===== config.mk =====
export PLATFORM = ihp-sg13g2
export DESIGN_NAME = branch_predict_unit_flat
export DESIGN_NICKNAME = d
export VERILOG_FILES = /design/src/rtl/branch_pkg.sv /design/src/rtl/branch_predict_unit_if.sv /design/src/rtl/branch_cond.sv /design/src/rtl/branch_predict_unit.sv /design/src/flat_wrapper.sv
export SDC_FILE = /design/constraint.sdc
export NUM_CORES = 1
export LEC_CHECK = 0
export BUFFER_PORTS_ARGS = -buffer_cell sg13g2_buf_2
export CAP_MARGIN = 20
export CORE_ASPECT_RATIO = 1.75
export CORE_MARGIN = 25
export CORE_UTILIZATION = 37
export CTS_CLUSTER_DIAMETER = 120
export CTS_CLUSTER_SIZE = 7
export DETAILED_ROUTE_END_ITERATION = 7
export GPL_TIMING_DRIVEN = 0
export SLEW_MARGIN = 20
export SYNTH_ARGS = -nofsm -noshare
export SYNTH_HDL_FRONTEND = slang
export SYNTH_SLANG_ARGS = --single-unit

===== constraint.sdc =====
create_clock -name inClk -period 1.7 [get_ports inClk]
set_input_delay 0.255 -clock inClk [delete_from_list [all_inputs] [get_ports inClk]]
set_output_delay 0.255 -clock inClk [all_outputs]
set_load 0.01 [all_outputs]

===== src/rtl/branch_pkg.sv =====
// rtl/branch_pkg.sv - opcode, REGIMM and PC-source constants for the branch predict unit
package branch_pkg;

    localparam logic [5:0] OP_REGIMM = 6'h01;
    localparam logic [5:0] OP_BEQ    = 6'h04;
    localparam logic [5:0] OP_BNE    = 6'h05;
    localparam logic [5:0] OP_BLEZ   = 6'h06;
    localparam logic [5:0] OP_BGTZ   = 6'h07;

    localparam logic [4:0] RT_BLTZ = 5'b00000;
    localparam logic [4:0] RT_BGEZ = 5'b00001;

    typedef enum logic [1:0] {
        PC_SEQ     = 2'b00,
        PC_JUMP    = 2'b01,
        PC_BRANCH  = 2'b10,
        PC_RECOVER = 2'b11
    } pcSrcE;

    localparam logic [1:0] BHT_INIT = 2'b01;

    function automatic logic [1:0] satStep(input logic [1:0] cnt, input logic up);
        logic [1:0] nxt;
        nxt = cnt;
        if (up && cnt != 2'b11) begin
            nxt = cnt + 2'b01;
        end else if (!up && cnt != 2'b00) begin
            nxt = cnt - 2'b01;
        end
        return nxt;
    endfunction

endpackage


===== src/rtl/branch_predict_unit_if.sv =====
// rtl/branch_predict_unit_if.sv - fetch lookup, EX resolve and redirect signals of the branch predict unit
interface branch_predict_unit_if #(
    parameter int XLEN  = 32,
    parameter int CNT_W = 16
);
    logic [XLEN-1:0]  inFetchPC;
    logic             outPredTaken;
    logic             inBranch;
    logic [5:0]       inOp;
    logic [4:0]       inRtField;
    logic [XLEN-1:0]  inRsVal;
    logic [XLEN-1:0]  inRtVal;
    logic [XLEN-1:0]  inBrPC;
    logic             inBrPredTaken;
    logic [1:0]       inPCsrc;
    logic [1:0]       outPCsrc;
    logic             outFlush;
    logic [CNT_W-1:0] outMispredCount;

    modport master (
        output inFetchPC, inBranch, inOp, inRtField, inRsVal, inRtVal,
               inBrPC, inBrPredTaken, inPCsrc,
        input  outPredTaken, outPCsrc, outFlush, outMispredCount
    );

    modport slave (
        input  inFetchPC, inBranch, inOp, inRtField, inRsVal, inRtVal,
               inBrPC, inBrPredTaken, inPCsrc,
        output outPredTaken, outPCsrc, outFlush, outMispredCount
    );
endinterface


===== src/rtl/branch_cond.sv =====
// rtl/branch_cond.sv - combinational branch condition evaluation for BEQ/BNE/BLEZ/BGTZ/BGEZ/BLTZ
module branch_cond
    import branch_pkg::*;
#(
    parameter int XLEN = 32
) (
    input  logic [5:0]      op,
    input  logic [4:0]      rtField,
    input  logic [XLEN-1:0] rsVal,
    input  logic [XLEN-1:0] rtVal,
    output logic            taken,
    output logic            legal
);
    logic rsNeg;
    logic rsZero;

    assign rsNeg  = rsVal[XLEN-1];
    assign rsZero = (rsVal == '0);

    always_comb begin
        taken = 1'b0;
        legal = 1'b1;
        unique case (op)
            OP_BEQ:  taken = (rsVal == rtVal);
            OP_BNE:  taken = (rsVal != rtVal);
            OP_BLEZ: taken = rsNeg | rsZero;
            OP_BGTZ: taken = !rsNeg && !rsZero;
            OP_REGIMM: begin
                if (rtField == RT_BGEZ) begin
                    taken = !rsNeg;
                end else if (rtField == RT_BLTZ) begin
                    taken = rsNeg;
                end else begin
                    legal = 1'b0;
                end
            end
            default: legal = 1'b0;
        endcase
    end
endmodule


===== src/rtl/branch_predict_unit.sv =====
// rtl/branch_predict_unit.sv - 2-bit BHT predictor with EX-stage resolve, redirect/flush and mispredict count
module branch_predict_unit
    import branch_pkg::*;
#(
    parameter int XLEN    = 32,
    parameter int BHT_IDX = 6,
    parameter int CNT_W   = 16
) (
    input  logic inClk,
    input  logic inRstN,
    branch_predict_unit_if.slave bus
);
    localparam int ENTRIES = 1 << BHT_IDX;

    logic [1:0]         bht [ENTRIES];
    logic [BHT_IDX-1:0] fetchIdx;
    logic [BHT_IDX-1:0] brIdx;
    logic               condTaken;
    logic               condLegal;
    logic               outcome;
    logic               squash;
    logic               resolve;
    logic               mispred;
    pcSrcE              pcSrcD;
    pcSrcE              pcSrcQ;
    logic               flushD;
    logic               flushQ;
    logic [CNT_W-1:0]   countQ;
    logic               unusedPcBits;

    assign fetchIdx = bus.inFetchPC[BHT_IDX+1:2];
    assign brIdx    = bus.inBrPC[BHT_IDX+1:2];
    assign unusedPcBits = ^{bus.inFetchPC[XLEN-1:BHT_IDX+2], bus.inFetchPC[1:0],
                            bus.inBrPC[XLEN-1:BHT_IDX+2], bus.inBrPC[1:0]};

    // Combinational read of the registered array gives the pre-update value on a same-index collision.
    assign bus.outPredTaken = bht[fetchIdx][1];

    branch_cond #(.XLEN(XLEN)) uCond (
        .op      (bus.inOp),
        .rtField (bus.inRtField),
        .rsVal   (bus.inRsVal),
        .rtVal   (bus.inRtVal),
        .taken   (condTaken),
        .legal   (condLegal)
    );

    // Whatever arrives while a flush is on the bus is a wrong-path instruction.
    assign squash  = flushQ;
    assign outcome = condTaken & condLegal;
    assign resolve = bus.inBranch & condLegal & ~squash;
    assign mispred = bus.inBranch & ~squash & (outcome != bus.inBrPredTaken);

    always_comb begin
        pcSrcD = PC_SEQ;
        flushD = 1'b0;
        if (!squash) begin
            if (bus.inBranch) begin
                if (mispred) begin
                    pcSrcD = outcome ? PC_BRANCH : PC_RECOVER;
                    flushD = 1'b1;
                end
            end else begin
                pcSrcD = pcSrcE'(bus.inPCsrc);
            end
        end
    end

    always_ff @(posedge inClk) begin
        if (!inRstN) begin
            for (int i = 0; i < ENTRIES; i++) begin
                bht[i] <= BHT_INIT;
            end
            pcSrcQ <= PC_SEQ;
            flushQ <= 1'b0;
            countQ <= '0;
        end else begin
            if (resolve) begin
                bht[brIdx] <= satStep(bht[brIdx], condTaken);
            end
            pcSrcQ <= pcSrcD;
            flushQ <= flushD;
            if (flushD && !(&countQ)) begin
                countQ <= countQ + 1'b1;
            end
        end
    end

    assign bus.outPCsrc        = pcSrcQ;
    assign bus.outFlush        = flushQ;
    assign bus.outMispredCount = countQ;
endmodule

===== src/flat_wrapper.sv =====
// flat-port wrapper written by rule: the top's interface ports become plain ports
module branch_predict_unit_flat import branch_pkg::*;
#(
    parameter int XLEN    = 32,
    parameter int BHT_IDX = 6,
    parameter int CNT_W   = 16
)
  (inClk, inRstN, bus_inFetchPC, bus_inBranch, bus_inOp, bus_inRtField, bus_inRsVal, bus_inRtVal, bus_inBrPC, bus_inBrPredTaken, bus_inPCsrc, bus_outPredTaken, bus_outPCsrc, bus_outFlush, bus_outMispredCount);
  branch_predict_unit_if #(.XLEN(XLEN), .CNT_W(CNT_W)) bus_i ();
  input  logic inClk;
  input  logic inRstN;
  input wire logic [$bits(bus_i.inFetchPC)-1:0] bus_inFetchPC;
  input wire logic [$bits(bus_i.inBranch)-1:0] bus_inBranch;
  input wire logic [$bits(bus_i.inOp)-1:0] bus_inOp;
  input wire logic [$bits(bus_i.inRtField)-1:0] bus_inRtField;
  input wire logic [$bits(bus_i.inRsVal)-1:0] bus_inRsVal;
  input wire logic [$bits(bus_i.inRtVal)-1:0] bus_inRtVal;
  input wire logic [$bits(bus_i.inBrPC)-1:0] bus_inBrPC;
  input wire logic [$bits(bus_i.inBrPredTaken)-1:0] bus_inBrPredTaken;
  input wire logic [$bits(bus_i.inPCsrc)-1:0] bus_inPCsrc;
  output wire logic [$bits(bus_i.outPredTaken)-1:0] bus_outPredTaken;
  output wire logic [$bits(bus_i.outPCsrc)-1:0] bus_outPCsrc;
  output wire logic [$bits(bus_i.outFlush)-1:0] bus_outFlush;
  output wire logic [$bits(bus_i.outMispredCount)-1:0] bus_outMispredCount;
  assign bus_i.inFetchPC = bus_inFetchPC;
  assign bus_i.inBranch = bus_inBranch;
  assign bus_i.inOp = bus_inOp;
  assign bus_i.inRtField = bus_inRtField;
  assign bus_i.inRsVal = bus_inRsVal;
  assign bus_i.inRtVal = bus_inRtVal;
  assign bus_i.inBrPC = bus_inBrPC;
  assign bus_i.inBrPredTaken = bus_inBrPredTaken;
  assign bus_i.inPCsrc = bus_inPCsrc;
  assign bus_outPredTaken = bus_i.outPredTaken;
  assign bus_outPCsrc = bus_i.outPCsrc;
  assign bus_outFlush = bus_i.outFlush;
  assign bus_outMispredCount = bus_i.outMispredCount;
  branch_predict_unit #(.XLEN(XLEN), .BHT_IDX(BHT_IDX), .CNT_W(CNT_W)) u_core (.inClk(inClk), .inRstN(inRstN), .bus(bus_i));
endmodule

==> results of run 1 <==
synth_stat cells (all sizes together), types with 14 or more instances:
master,instances,share of area [%]
inv,14,0.48
mux4,43,9.8
nand3,76,4.1
nor2,28,1.3
mux2,95,10
dfrbpq,147,43
xnor2,33,2.9
nand2b,70,3.8
buf,65,7.3
and2,22,1.2
nor4,14,1.5
nand2,80,3.5
a21oi,14,0.79
o21ai,71,3.9
nand4,21,1.4
worst max-delay path by stage:
| stage | cells past startpoint | slack (ns) | end |
|---|---|---|---|
| 2_1_floorplan | 11 | 0.00007 | u_core.bus.outMispredCount[4] |
| 3_3_place_gp | 8 | -0.46 | u_core.bht[47][0] |
| 3_5_place_dp | 17 | -2.30 | u_core.bht[22][0] |
| 4_1_cts | 19 | -0.13 | u_core.bht[61][1] |
| 5_1_grt | 17 | -0.21 | u_core.bht[18][1] |
| 6_report | 17 | -0.19 | u_core.bht[19][1] |
per-stage QoR:
step           power (mW)  util, %
2_1_floorplan        4.93        -
3_3_place_gp         5.12     42.6
3_5_place_dp         5.17     43.5
4_1_cts              9.38     50.6
5_1_grt              9.63     51.4
6_report             9.39     51.4
power breakdown:
group | total, mW | internal, mW | switching, mW
sequential | 4.48 | 4.48 | 0.00315
combinational | 0.822 | 0.458 | 0.364
clock | 4.09 | 2.81 | 1.27
total | 9.39 | 7.75 | 1.64
registers in the layout, summed over array words and instances (netlist names):
register / flops
u_core.bht: 128
u_core.bus.outMispredCount: 16
u_core.bus.outPCsrc: 2
u_core.bus.outFlush: 1
area by class of cell:
cell class                 count  area, um2
buffer                        60       1290
clock buffer                  49       1500
clock inverter                13       70.8
fill                        2400      21400
inverter                      14       85.3
multi-input combinational    631       8200
sequential                   147       7210
tie                          147       1070
timing repair buffer         210       3240
layer usage:
| metal | global-route usage (%) | up-vias | wire, um |
|---|---|---|---|
| Metal5 | 0 | - | 32 |
| Metal4 | 1.02 | 6 | 4220 |
| Metal3 | 10.9 | 422 | 16500 |
| Metal2 | 22.7 | 3841 | 22900 |
| Metal1 | - | 3953 | - |
what timing repair did:
item                       in CTS  in global routing
resized for setup             134                 21
pin swaps                      47                 26
hold buffers                    0                  0
setup buffers                  41                 11
setup endpoints to repair     142                140
kinds of logic after synthesis:
family	share of synthesized area (%)
other cells	0.0434
mux	20.1
compound gates	6.43
buf+inv	7.82
flops	43.1
xor+xnor	2.95
simple gates	19.5
worst max-delay path: stages:
cell	delay (ns)
buf_2	0.11
inv_1	0.08
nor3_1	0.17
buf_1	0.17
buf_1	0.20
and2_1	0.15
a21o_1	0.12
a22oi_1	0.08
nand4_1	0.08
buf_2	0.10
buf_1	0.08
a21oi_2	0.08
buf_16	0.10
buf_16	0.09
buf_16	0.08
buf_16	0.07
o21ai_1	0.10
==> implementation parameters, run 1 <==
Parameter                              Value

Setup path
  Slack of the worst reg-to-reg path    -0.13 ns
  Type of element capturing the critical path    flip-flop
  End of the worst register-to-register path    u_core.bht[61][1]
  Launching element type of the critical path    input port
  Arrival time worst endpoint    2.13 ns
  Required time at the worst-slack endpoint    1.93 ns
  Logic depth of the worst register-to-register path    14
  Worst-path maximum fanout    8
  Worst R2R Start    u_core.bht[55][1]
  Class of the most critical setup path    input port to flip-flop
  Critical Path Start    bus_inBrPC[7]

STA
  Time the worst path needs with I/O delays and setup    1.89 ns
  Slew HR    84.8%
  Setup repair after global routing missed its margin    yes
  Worst Max-Slew Pin Slew    0.382 ns
  Aggregate negative setup slack    -15.28 ns
  Clock tree skew after final layout    0.00979 ns
  Count of final setup violators    124
  Final worst path period share    111%
  Final critical-path setup slack    -0.193 ns
  Max Freq    528 MHz
  Number of endpoints with negative hold slack in the final report    0
  Final Max Tran Viols    0
  Pins over their fanout limit    1
  Hold_ws    0.0607 ns

Cells and area
  Ant diodes    0
  Synth-to-layout area growth    35.7%
  Non-filler cells, final    1271
  Final design instance area without fill    22700 um2
  Proportion of layout cells with a drive suffix above 1    22.7%
  Most frequent cells in the layout    tiehi, dfrbpq_1, buf_2
  Total Nets Final    1405
  Most common cell after layout, fill and taps aside    tiehi

Run
  Maximum capacitance violations    0

Route
  Pre-antenna DRT Iters    5
  Post-Route WL    43.7 mm
  Ratio of routed vias to standard cells    6.47
  Detailed-route via count    8222
  DRC violation count after routing    0
  Final antenna-violating net count    0
  DRT iter0 DRCs    714
  Final routed wire length divided by cell count    34.4 um

Floorplanning
  Number of primary I/O pins    165
  Initial Utilization    37.9%
  Core region area    44100 um2
  Number of standard-cell rows in the floorplan    73
  Die boundary width    211 um
  Total number of tap cells    0
  Die Ht    331 um
  Die Area    69700 um2

Hold path
  Cell depth of the worst min-delay path    3
  Worst Hold Path EP    u_core.bus.outPCsrc[0]
  Startpoint of the most critical hold path    bus_inPCsrc[0]
  Worst hold path type    input port to flip-flop

Global route
  Total routing usage reported by global routing    8.28%
  Number of antenna violations at the first check in global routing    0
  Wire length of the first global-routing pass    62.7 mm
  Congestion Overflow GR    0
  Via count of the first global-routing pass    7976
  Maximum number of pins on one net before global-route repair    17

Placement
  HPWL after DPL    33.8 mm
  Pre-CTS worst setup slack    -2.30 ns
  Cell count after placement    1163
  Cell area after placement    19200 um2
  Final RePlAce weighted congestion    0.604
  Quantity of I/O buffers inserted on ports    104

Synthesis
  Post-Syn Area    16700 um2
  Number of warnings issued by yosys    1
  Gate count of the mapped netlist    858
  Post-synthesis sequential element count    147
  Mean post-synth cell area    19.5 um2
  Top FF cell, synth    dfrbpq_1
  Proportion of synthesized chip area in sequential cells    43.1%
  Cell variety after synth    39

Clocking
  Depth of the CTS H-tree    5
  Clock buffer count from CTS    49
  CTS root buffer    buf_8
  Number of sinks handled by clock tree synthesis    147
  TritonCTS clock tree    done
  Maximum buffer depth of the clock tree    3
  Clock latency reported for the late side of the worst-skew pair    0.38 ns
  Clock-pin slew on the worst setup and hold paths    0.03 ns

Power
  Power per cell area    414 nW/um2
  Maximum vdd ir drop    6.78 mV
  LEAKAGE    1540 nW

Status
  Outcome    complete, but fails checks
  Violations in the final reports    max-fanout violations, negative setup slack
(Power assumes the default switching activity.)
==> inputs of run 2 (changes only) <==
- CORE_MARGIN: 25 -> default
- REMOVE_ABC_BUFFERS: default -> 1
==> run 2 against run 1 <==
The run still ends with max-fanout violations, negative setup slack unresolved. Flip-flop and latch count unchanged. Cell area shrank 1.2%. Sequential share of layout area grew 0.34 points. Count of clock-buffer cells in the layout stayed put. Register-to-register slack improved by 0.05 ns. Setup slack gained 0.082 ns. Global-route usage grew 0.34 points. First-iteration DRC count decreased by 4.5%. Critical path depth down 5. Hold slack better by 0.086 ns. Total power is 16% higher. Non-clock buffer count shrank 20.
==> implementation parameters, run 2 (same netlist as run 1, synthesis figures left out) <==
Parameter                              Value

Status
  Outcome    complete, but fails checks
  Violations in the final reports    max-fanout violations, negative setup slack

STA
  Count of final setup violators    128
  Number of endpoints with negative hold slack in the final report    0
  Final worst path period share    106%
  Pins over their fanout limit    1
  Clock tree skew after final layout    0.00814 ns
  Final critical-path setup slack    -0.110 ns
  Time the worst path needs with I/O delays and setup    1.81 ns
  Setup repair after global routing missed its margin    yes
  Final Max Tran Viols    0
  Max Freq    552 MHz
  Hold_ws    0.147 ns
  Aggregate negative setup slack    -9.37 ns
  Slew HR    87.6%
  Worst Max-Slew Pin Slew    0.310 ns

Setup path
  Arrival time worst endpoint    1.98 ns
  Number of buffer and inverter stages on the critical path    7
  Family with the most delay on the worst path    buffers and inverters
  Critical path's slowest cell    a221oi_1
  Class of the most critical setup path    input port to flip-flop
  Largest stage delay on the critical path    0.32 ns
  Type of element capturing the critical path    flip-flop
  Required time at the worst-slack endpoint    1.87 ns
  Crit-path cells    buf_2 > buf_1 > and3_1 > buf_2 > a221oi_1 > nand4_1 > buf_2 > a21o_2 > buf_2 > buf_8 > buf_2 > mux2_1
  Critical path's most frequent cell    buf_2
  Critical Path Start    bus_inBrPC[5]
  Launching element type of the critical path    input port
  Worst-path maximum fanout    8
  Worst R2R Start    u_core.bht[43][1]

Clocking
  TritonCTS clock tree    done
  Cts-stage hold buffer count    0
  Maximum buffer depth of the clock tree    3
  Clock latency reported for the late side of the worst-skew pair    0.29 ns
  CTS root buffer    buf_16
  Number of sinks handled by clock tree synthesis    147
  Clock-pin slew on the worst setup and hold paths    0.02 ns
  Depth of the CTS H-tree    5
  Clock buffer count from CTS    49

Global route
  Wire length of the first global-routing pass    59.1 mm
  Maximum number of pins on one net before global-route repair    17
  Total routing usage reported by global routing    8.61%
  Number of antenna violations at the first check in global routing    0
  Congestion Overflow GR    0
  Via count of the first global-routing pass    7738

Cells and area
  Synth-to-layout area growth    34.2%
  Most frequent cells in the layout    tiehi, dfrbpq_1, buf_2
  Proportion of layout cells with a drive suffix above 1    22.5%
  Most common cell after layout, fill and taps aside    tiehi
  Total Nets Final    1385
  Final design instance area without fill    22400 um2
  Ant diodes    0
  Biggest register    u_core.bht
  Max FFs per register    128

Placement
  Cell area after placement    18200 um2
  Final RePlAce weighted congestion    0.570
  Pre-CTS worst setup slack    -1.75 ns
  Quantity of I/O buffers inserted on ports    112
  HPWL after DPL    29.5 mm

Route
  Post-Route WL    40.5 mm
  DRC violation count after routing    0
  Metal3 routed wirelength    15.5 mm
  DRT iter0 DRCs    682
  Final antenna-violating net count    0
  Detailed-route via count    7961
  Final routed wire length divided by cell count    32.4 um
  Ratio of routed vias to standard cells    6.36
  Routed wire length on Metal4    3.20 mm
  Metal2 routed wirelength after detailed routing    21.7 mm
  Pre-antenna DRT Iters    4

Floorplanning
  Die Ht    316 um
  Number of standard-cell rows in the floorplan    74
  Total number of tap cells    0
  Die Area    61800 um2
  Initial Utilization    37.3%
  Die boundary width    196 um
  Core region area    44800 um2
  Number of primary I/O pins    165

Hold path
  Worst hold path type    input port to flip-flop
  Startpoint of the most critical hold path    bus_inPCsrc[0]

Power
  Power per cell area    487 nW/um2
  Maximum vdd ir drop    7.81 mV
  LEAKAGE    1620 nW
  Overall power consumption    10.9 mW

Run
  Maximum capacitance violations    0
[run 2: cell types whose count changed in the layout (fill, tap and decap cells not counted), sizes merged]
| cell | change |
|---|---|
| buf | -20 |
[run 2: report_power, final]
part	internal, mW	total (mW)	switching [mW]
combinational	0.378	0.718	0.340
sequential	4.48	4.48	0.00284
clock	4.19	5.72	1.52
[run 2: final cells by class]
cell class	instances	area, um2
fill	2376	22400
multi-input combinational	631	8230
sequential	147	7210
timing repair buffer	250	3520
clock buffer	49	2220
tie	147	1070
inverter	14	99.8
clock inverter	13	70.8
[run 2: worst paths after layout]
check | endpoint | slack, ns | cells after the start
max | u_core.bht[14][0] | -0.11 | 12
min | u_core.bus.outPCsrc[0] | 0.15 | 3
max reg2reg | u_core.bht[14][0] | -0.08 | 10
min reg2reg | u_core.bht[33][1] | 0.30 | 2
[run 2: worst min-delay path, cell delays in order]
cell and delay, ns:
buf_2 0.06, nand2b_1 0.04, a21oi_1 0.05
[run 2: metrics by stage]
step | utilization (%) | cells
global placement | 39.2 | 1051
CTS | 49.1 | 1237
global route | 50.0 | 1251
detailed placement | 40.5 | 1136
finish | 50.0 | 1251
floorplan | - | 939
[run 2: layer usage]
| metal | global-route usage, % | share of wire [%] |
|---|---|---|
| Metal5 | 0 | 0.13 |
| Metal4 | 1.13 | 7.9 |
| Metal3 | 11.4 | 38 |
| Metal2 | 23.5 | 54 |
[run 2: timing repair]
item / 4_1_cts / 5_1_grt
setup buffers: 43 / 17
gates resized for setup: 154 / 39
endpoints found under the hold margin: 0 / 0
pin swaps: 31 / 38
endpoints found under the setup margin: 144 / 144
==> inputs of run 3 (changes only) <==
- SETUP_SLACK_MARGIN: default -> 0.4
==> run 3 against run 2 <==
The run still ends with max-fanout violations, negative setup slack unresolved. Setup slack worse by 0.075 ns. Total power up 0.64%. Cell count up 1.3%. Register-to-register slack worse by 0.05 ns. Flip-flop and latch count unchanged. Critical path type unchanged. Highest routed layer unchanged.
==> implementation parameters, run 3 (same netlist as run 1, synthesis figures left out) <==
Parameter                              Value

Status
  Outcome    complete, but fails checks
  Violations in the final reports    max-fanout violations, negative setup slack

Cells and area
  Most common cell after layout, fill and taps aside    tiehi
  Max FFs per register    128
  Final design instance area without fill    23000 um2
  Core utilization of the finished layout    51.3%
  Most frequent cells in the layout    tiehi, dfrbpq_1, buf_2
  Total Nets Final    1401
  Synth-to-layout area growth    37.6%
  Biggest register    u_core.bht
  Proportion of layout cells with a drive suffix above 1    23.6%
  Ant diodes    0

Placement
  HPWL after DPL    29.5 mm
  Cell area after placement    18200 um2
  Final RePlAce weighted congestion    0.570
  Quantity of I/O buffers inserted on ports    112

Route
  Metal2 routed wirelength after detailed routing    21.7 mm
  Routed wire length on Metal4    3.58 mm
  Detailed-route via count    8127
  Metal3 routed wirelength    15.8 mm
  DRC violation count after routing    0
  Post-Route WL    41.1 mm
  Pre-antenna DRT Iters    5
  Final routed wire length divided by cell count    32.5 um
  Ratio of routed vias to standard cells    6.41
  DRT iter0 DRCs    604
  Final antenna-violating net count    0

STA
  Final Max Tran Viols    0
  Max Freq    531 MHz
  Slew HR    84.0%
  Worst Max-Slew Pin Slew    0.402 ns
  Final critical-path setup slack    -0.185 ns
  Clock tree skew after final layout    0.00731 ns
  Time the worst path needs with I/O delays and setup    1.88 ns
  Pins over their fanout limit    1
  Final worst path period share    111%
  Setup repair after global routing missed its margin    yes
  Count of final setup violators    128
  Number of endpoints with negative hold slack in the final report    0

Clocking
  Number of sinks handled by clock tree synthesis    147
  Clock latency reported for the late side of the worst-skew pair    0.29 ns
  Maximum buffer depth of the clock tree    3
  Clock buffer count from CTS    49
  Cts-stage hold buffer count    0
  CTS root buffer    buf_16
  TritonCTS clock tree    done
  Clock-pin slew on the worst setup and hold paths    0.02 ns
  Depth of the CTS H-tree    5

Run
  Maximum capacitance violations    0

Setup path
  Launching element type of the critical path    input port
  Worst-path maximum fanout    8
  Class of the most critical setup path    input port to flip-flop
  Critical Path Start    bus_inBrPC[2]
  Slack of the worst reg-to-reg path    -0.13 ns
  Required time at the worst-slack endpoint    1.87 ns
  Worst R2R Start    u_core.bht[54][1]
  Arrival time worst endpoint    2.05 ns
  Type of element capturing the critical path    flip-flop

Floorplanning
  Total number of tap cells    0
  Die Ht    316 um
  Core region area    44800 um2
  Number of standard-cell rows in the floorplan    74
  Number of primary I/O pins    165
  Die boundary width    196 um
  Initial Utilization    37.3%
  Die Area    61800 um2

Power
  Part of the total power dissipated in combinational logic    7.1%
  Fraction of power consumed by the clock network    52.1%
  Power Internal    9.10 mW
  Switch share    17.2%
  LEAKAGE    1600 nW
  Power per cell area    478 nW/um2
  Sequential fraction of design power    40.8%
  Switching component of the power    1.89 mW
  Maximum vdd ir drop    9.03 mV

Global route
  Via count of the first global-routing pass    7911
  Wire length of the first global-routing pass    60.7 mm
  Maximum number of pins on one net before global-route repair    17
  Congestion Overflow GR    0
  Total routing usage reported by global routing    8.84%
  Number of antenna violations at the first check in global routing    0

Hold path
  Worst hold path type    input port to flip-flop
  Startpoint of the most critical hold path    bus_inPCsrc[0]
[run 3: repair_timing]
action	4_1_cts	5_1_grt
pin swaps	81	11
setup buffers	56	13
resized for setup	204	21
endpoints found under the setup margin	147	148
[run 3: cell type report]
type / count / area, um2
tie: 147 / 1070
sequential: 147 / 7220
clock buffer: 49 / 2220
timing repair buffer: 266 / 4070
inverter: 14 / 92.5
multi-input combinational: 631 / 8240
fill: 2328 / 21900
clock inverter: 13 / 70.8
[run 3: routing by layer]
| layer | GRT usage (%) | part of all wire (%) | vias up |
|---|---|---|---|
| Metal2 | 24.0 | 53 | 3828 |
| Metal3 | 11.5 | 38 | 364 |
| Metal1 | - | - | 3929 |
| Metal5 | 0 | 0.029 | - |
| Metal4 | 1.65 | 8.7 | 6 |
[run 3: power by group through the flow]
stage / sequential (mW) / combinational, mW / clock (mW)
floorplan: 4.51 / 0.262 / 0
global placement: 4.51 / 0.513 / 0
detailed placement: 4.51 / 0.562 / 0
CTS: 4.48 / 0.739 / 5.74
global route: 4.48 / 0.822 / 5.92
finish: 4.49 / 0.779 / 5.73
[run 3: critical path, stage by stage]
cell      delay, ns
buf_2          0.06
buf_8          0.09
buf_16         0.08
buf_16         0.07
mux4_1         0.21
mux2_1         0.13
a221oi_1       0.26
nand4_1        0.18
buf_2          0.13
a21o_2         0.14
buf_8          0.09
buf_16         0.08
buf_16         0.08
buf_16         0.07
mux2_1         0.11
[run 3: final timing paths]
kind	end	cells past startpoint
max	u_core.bht[53][0]	15
min	u_core.bus.outPCsrc[0]	3
max reg2reg	u_core.bht[53][0]	12
min reg2reg	u_core.bus.outMispredCount[15]	2
[run 3: per-stage QoR]
step	setup slack, ns	power [mW]	instances	TNS (ns)	hold WS, ns
floorplan	-0.451	4.78	939	-28.92	0.275
detailed placement	-1.75	5.07	1136	-191.66	0.293
global placement	-1.92	5.03	1051	-217.07	0.288
global route	-0.234	11.2	1267	-23.32	0.118
CTS	-0.109	11.0	1254	-6.24	0.0987
finish	-0.185	11.0	1267	-16.61	0.151
